===== config.mk =====
export PLATFORM = asap7
export DESIGN_NAME = regfile_sb
export DESIGN_NICKNAME = d
export VERILOG_FILES = /design/src/rtl/regfile_sb_pkg.sv /design/src/rtl/regfile_sb_scoreboard.sv /design/src/rtl/regfile_sb.sv
export SDC_FILE = /design/constraint.sdc
export NUM_CORES = 2
export LEC_CHECK = 0
export BUFFER_PORTS_ARGS = -buffer_cell BUFx4_ASAP7_75t_R
export CAP_MARGIN = 0
export CORE_UTILIZATION = 30
export CORNER = BC
export DETAILED_ROUTE_END_ITERATION = 7
export PLACE_DENSITY = 0.48
export SYNTH_ARGS = -nofsm -noshare
export SYNTH_HDL_FRONTEND = slang
export SYNTH_SLANG_ARGS = --single-unit

===== constraint.sdc =====
# times in ps, capacitances in fF
create_clock -name clk -period 440 [get_ports clk]
set_input_delay 88 -clock clk [delete_from_list [all_inputs] [get_ports clk]]
set_output_delay 88 -clock clk [all_outputs]
set_load 1 [all_outputs]

===== src/rtl/regfile_sb_pkg.sv =====
// rv_pkg: shared register-file widths and types for the RV32IM core.
// rd_busy/rsN_busy: busy[idx] of a pending M-unit result, gated by read enable for rsN.
package rv_pkg;
  localparam int XLEN_DEF = 32;
  localparam int NREGS_DEF = 32;
  typedef logic [$clog2(NREGS_DEF)-1:0] reg_idx_t;
  typedef logic [XLEN_DEF-1:0] xword_t;
endpackage


===== src/rtl/regfile_sb_scoreboard.sv =====
// regfile_scoreboard: busy bits, pending count and hazard outputs for M-unit results.
// REGFILE_BYPASS_EN masks hazards retired by port B in the same cycle.
module regfile_scoreboard
  import rv_pkg::*;
#(
  parameter int NREGS = NREGS_DEF,
  parameter int AW = $clog2(NREGS),
  parameter int PW = $clog2(NREGS + 1)
) (
  input  logic          clk,
  input  logic          rst_n,
  input  logic          issue_en,
  input  logic [AW-1:0] issue_rd,
  input  logic          wb_en,
  input  logic [AW-1:0] wb_rd,
  input  logic [AW-1:0] rs1,
  input  logic [AW-1:0] rs2,
  input  logic          rs1_rd_en,
  input  logic          rs2_rd_en,
  output logic          rs1_busy,
  output logic          rs2_busy,
  output logic          rd_busy,
  output logic [PW-1:0] pending,
  output logic [NREGS-1:0] busy
);
  logic [NREGS-1:0] busy_q, busy_d;
  logic [PW-1:0] pending_q, pending_d;
  logic set_new, clr_old, m1, m2, mr;
  always_comb begin
    set_new = issue_en && issue_rd != '0 && !busy_q[issue_rd];
    clr_old = wb_en && wb_rd != '0 && busy_q[wb_rd] && !(issue_en && issue_rd == wb_rd);
    busy_d = busy_q;
    if (wb_en) busy_d[wb_rd] = 1'b0;
    if (issue_en) busy_d[issue_rd] = 1'b1;
    busy_d[0] = 1'b0;
    pending_d = pending_q + PW'(set_new) - PW'(clr_old);
  end
  always_ff @(posedge clk or negedge rst_n)
    if (!rst_n) begin
      busy_q <= '0;
      pending_q <= '0;
    end else begin
      busy_q <= busy_d;
      pending_q <= pending_d;
    end
`ifdef REGFILE_BYPASS_EN
  assign m1 = wb_en && wb_rd == rs1;
  assign m2 = wb_en && wb_rd == rs2;
  assign mr = wb_en && wb_rd == issue_rd;
`else
  assign m1 = 1'b0;
  assign m2 = 1'b0;
  assign mr = 1'b0;
`endif
  assign rs1_busy = busy_q[rs1] && rs1_rd_en && !m1;
  assign rs2_busy = busy_q[rs2] && rs2_rd_en && !m2;
  assign rd_busy = busy_q[issue_rd] && !mr;
  assign pending = pending_q;
  assign busy = busy_q;
endmodule


===== src/rtl/regfile_sb.sv =====
// regfile_sb: two-read/two-write register file with write-back scoreboard.
// REGFILE_BYPASS_EN enables same-cycle write forwarding (port B over port A).
module regfile_sb
  import rv_pkg::*;
#(
  parameter int XLEN = XLEN_DEF,
  parameter int NREGS = NREGS_DEF,
  localparam int AW = $clog2(NREGS)
) (
  input  logic                       clk,
  input  logic                       rst_n,
  input  logic [AW-1:0]              rs1,
  input  logic [AW-1:0]              rs2,
  input  logic                       rs1_rd_en,
  input  logic                       rs2_rd_en,
  output logic [XLEN-1:0]            rS1,
  output logic [XLEN-1:0]            rS2,
  input  logic                       wa_en,
  input  logic [AW-1:0]              wa_rd,
  input  logic [XLEN-1:0]            wa_data,
  input  logic                       wb_en,
  input  logic [AW-1:0]              wb_rd,
  input  logic [XLEN-1:0]            wb_data,
  input  logic                       issue_en,
  input  logic [AW-1:0]              issue_rd,
  output logic                       rs1_busy,
  output logic                       rs2_busy,
  output logic                       rd_busy,
  output logic [$clog2(NREGS+1)-1:0] pending,
  output logic                       collision_err
);
  logic [XLEN-1:0] regs_q [NREGS];
  logic [XLEN-1:0] regs_d [NREGS];
  logic [NREGS-1:0] busy;
  logic collision_q, collision_d, wa_ok, wb_ok;
  regfile_scoreboard #(.NREGS(NREGS)) u_sb (
    .clk(clk), .rst_n(rst_n), .issue_en(issue_en), .issue_rd(issue_rd),
    .wb_en(wb_en), .wb_rd(wb_rd), .rs1(rs1), .rs2(rs2),
    .rs1_rd_en(rs1_rd_en), .rs2_rd_en(rs2_rd_en), .rs1_busy(rs1_busy),
    .rs2_busy(rs2_busy), .rd_busy(rd_busy), .pending(pending), .busy(busy)
  );
  always_comb begin
    wa_ok = wa_en && wa_rd != '0;
    wb_ok = wb_en && wb_rd != '0;
    regs_d = regs_q;
    if (wa_ok) regs_d[wa_rd] = wa_data;
    if (wb_ok) regs_d[wb_rd] = wb_data;
    regs_d[0] = '0;
    collision_d = collision_q || (wa_ok && (busy[wa_rd] || (wb_ok && wb_rd == wa_rd)));
  end
  always_ff @(posedge clk or negedge rst_n)
    if (!rst_n) begin
      for (int i = 0; i < NREGS; i++) regs_q[i] <= '0;
      collision_q <= 1'b0;
    end else begin
      regs_q <= regs_d;
      collision_q <= collision_d;
    end
`ifdef REGFILE_BYPASS_EN
  assign rS1 = !rs1_rd_en ? '0 : (wb_ok && wb_rd == rs1) ? wb_data :
               (wa_ok && wa_rd == rs1) ? wa_data : regs_q[rs1];
  assign rS2 = !rs2_rd_en ? '0 : (wb_ok && wb_rd == rs2) ? wb_data :
               (wa_ok && wa_rd == rs2) ? wa_data : regs_q[rs2];
`else
  assign rS1 = rs1_rd_en ? regs_q[rs1] : '0;
  assign rS2 = rs2_rd_en ? regs_q[rs2] : '0;
`endif
  assign collision_err = collision_q;
endmodule


==> flow_metrics.env <==
export IMPL_dieArea_mm2=0.00399
export IMPL_regArea_um2=390
export IMPL_wl_m3_um=23600
export IMPL_startpoint_type="primary input"
export IMPL_cts_tree="done"
export IMPL_yosysWarnings=1
export IMPL_clock_root_buffer="BUFx16f"
export IMPL_r2r_start="u_sb.busy[27]$_DFF_PN0_"
export IMPL_design_core_area_mm2=0.00373
export IMPL_finClkSkew_ps=3.60
export IMPL_end_kind="output port"
export IMPL_final_antenna_net_count=0
export IMPL_grt_pass1_wl_um=67700
export IMPL_io_pins=170
export IMPL_synthCells=8694
export IMPL_post_dp_hpwl_um=32500
export IMPL_required_ps=352
export IMPL_synth_seq_area_share=0.348
export IMPL_overflow=0
export IMPL_peakVddDrop_v=0.00561
export IMPL_grt_start_max_net_pins=89
export IMPL_status="complete, but fails checks"
export IMPL_rsz0062_at_grt="true"
export IMPL_rows=226
export IMPL_placed_area_mm2=0.00118
export IMPL_port_buffers=169
export IMPL_initial_utilization=0.301
export IMPL_worstPathMaxFanout=33
export IMPL_hold_path_class="in2async"
export IMPL_synth_most_common_cell="OA211x2"
export IMPL_wl_per_cell_um=5.20
export IMPL_nets=9491
export IMPL_ys_async_sr_fraction=1.00
export IMPL_crit_type="in2out"
export IMPL_first_pass_iters=6
export IMPL_chipWidth_um=63.1
export IMPL_worstPathArrival_ps=365
export IMPL_wirelength_um=52600
export IMPL_area_growth_pct=8.98
export IMPL_initialDrtViolationCount=4434
export IMPL_slew_headroom=0.0629
export IMPL_ys_flop_type="DFFASRHQNx1"
export IMPL_clkLatencyLatePin_ps=86
export IMPL_setup_ws_ps=-13.0
export IMPL_timing_final_crit_share=1.03
export IMPL_finalInstanceArea_mm2=0.00122
export IMPL_wl_m4_um=9460
export IMPL_setup_viol=16
export IMPL_power_density_mw_per_mm2=11900
export IMPL_hold_viol=0
export IMPL_fillers=17800
export IMPL_drc_errors=0
export IMPL_clkTransAtPathRegs_ps=13
export IMPL_synth_area_mm2=0.00112
export IMPL_timing_fmax_ghz=2.21
export IMPL_leakage_nw=648
export IMPL_syn_avg_cell_area_um2=0.129
export IMPL_numCtsBuffers=59
export IMPL_die_h_um=63.1
export IMPL_post_route_util=0.328
export IMPL_cts_path_max_buffers=3
export IMPL_dr_total_vias=106000
export IMPL_r2r_end="u_sb.pending[4]$_DFF_PN0_"
export IMPL_place_congestion=0.610
export IMPL_synthDistinctLibCells=30
export IMPL_power_mw=14.5
export IMPL_rrSetupSlack_ps=120
export IMPL_synth_top_cell_area_share=0.348
export IMPL_cts_sinks=1030
export IMPL_synth_top_cell_by_area="DFFASRHQNx1"
export IMPL_synth_commonest_cells="1140 x OA211x2, 1092 x BUFx2, 1072 x NAND2x1"
export IMPL_reg2reg_depth=11
export IMPL_drt_vias_per_instance=10.5
export IMPL_fin_crit_ps=453
export IMPL_maxCapViolCount=0
export IMPL_multi_input_area_um2=621
export IMPL_violations="setup timing"
export IMPL_wl_m2_um=17300
export IMPL_finalMaxSlewViolations=0
export IMPL_n_antenna_cell=0
export IMPL_ys_ff_latch=1030
export IMPL_grt_pass1_vias=82700
export IMPL_worst_slew_pin_slew_ps=300
export IMPL_grt_usage=0.149
export IMPL_drive_gt1_frac=0.339
export IMPL_cts_htree_levels=2
export IMPL_yosys_top_cells_area="DFFASRHQNx1 35%, OA211x2 12%, NAND2x1 8.4%, AO221x1 8.2%, OA21x2 7.6%"
==> sequential cells by signal, indices dropped and copies added, names as in the netlist <==
signal and flops:
u_sb.busy 31, regs_q 992, u_sb.pending 6, collision_err 1
==> cell usage in the layout (no fill, tap or decap), drive strengths merged, types with 3 or more instances in the layout <==
cell,instances
NAND2,1072
DFFASRHQN,1030
AND2,97
OR4,3
AO222,244
AND3,281
NOR2,697
AOI21,4
CKINVDC,5
TIEHI,1030
AO32,37
OA211,1140
XNOR2,12
OR3,486
XOR2,5
AO21,288
INV,720
OR2,3
AO221,633
BUF,799
OR5,5
AND4,9
OA21,836
==> logic make-up (layout without fill, tap and decap cells) <==
family                   count (synthesis)  after routing  synth area share
adder cells (fa/ha/maj)                  1              1          0.000182
flip-flops                            1030           1030             0.348
AND/OR/NAND/NOR                       2654           2654             0.207
other                                    1           1030         0.0000390
AO/OA/AOI/OAI                         3185           3185             0.342
XOR/XNOR                                17             17           0.00246
buffers and inverters                 1806           1524            0.0995
==> stage by stage <==
step / setup TNS [ps] / hold WS (ps) / cells / setup slack [ps]
after floorplan: 0 / 38.3 / 9723 / 65.9
after global placement: -126 / 39.8 / 9976 / -15.6
after detailed placement: -99.7 / 39.9 / 9976 / -17.0
after CTS: 0 / 7.51 / 10100 / 0.572
after global routing: -44.2 / 22.8 / 10100 / -8.67
final: -92.6 / 24.8 / 10100 / -13.0
==> area by class of cell <==
| cell class | count | share of cell area |
|---|---|---|
| Clock buffer | 87 | 0.0246 |
| Clock inverter | 21 | 0.00273 |
| Inverter | 704 | 0.0254 |
| Multi-Input combinational cell | 5857 | 0.508 |
| Sequential cell | 1030 | 0.320 |
| Tap cell | 680 | 0.0162 |
| Tie cell | 1030 | 0.0369 |
| Timing Repair Buffer | 712 | 0.0664 |
==> worst max path at each step <==
| stage | cells past startpoint | startpoint | endpoint |
|---|---|---|---|
| after floorplan | 10 | rs1[1] | rS1[31] |
| after global routing | 9 | rs2[0] | rS2[16] |
| after detailed placement | 10 | rs1[0] | rS1[11] |
| after CTS | 9 | rs1[0] | rS1[23] |
| final | 9 | rs2[0] | rS2[16] |
| after global placement | 10 | rs1[0] | rS1[14] |
==> routing by layer <==
metal / part of all wire / up-vias / track usage
M7: 0.0012 / - / 0.00141
M6: 0.0014 / 15 / 0.000928
M5: 0.040 / 71 / 0.0363
M4: 0.18 / 1155 / 0.0732
M3: 0.45 / 12200 / 0.286
M2: 0.33 / 60900 / 0.338
M1: - / 31900 / -
==> worst max-delay path, stage by stage <==
cell and delay [ps]:
BUFx4 20, BUFx12f 17, BUFx4 59, OA211x2 34, OR3x1 23, AND3x1 15, OR3x1 20, AND3x1 15
BUFx4 21
==> power by group <==
part           switching [mW]  leakage, nW  internal (mW)  total [mW]
logic                    2.36          493           3.12        5.49
clock network            1.49         32.6           2.09        3.58
registers               0.927          122           4.52        5.44
==> timing repair <==
action / in CTS / in global routing
endpoints found under the setup margin: 17 / 46
gates resized for setup: 12 / 37
gates cloned: 2 / 11
setup buffers: 3 / 20
pin swaps: 3 / 11
hold buffers: 0 / 0
Note: power is estimated with default switching activity, not from simulation.
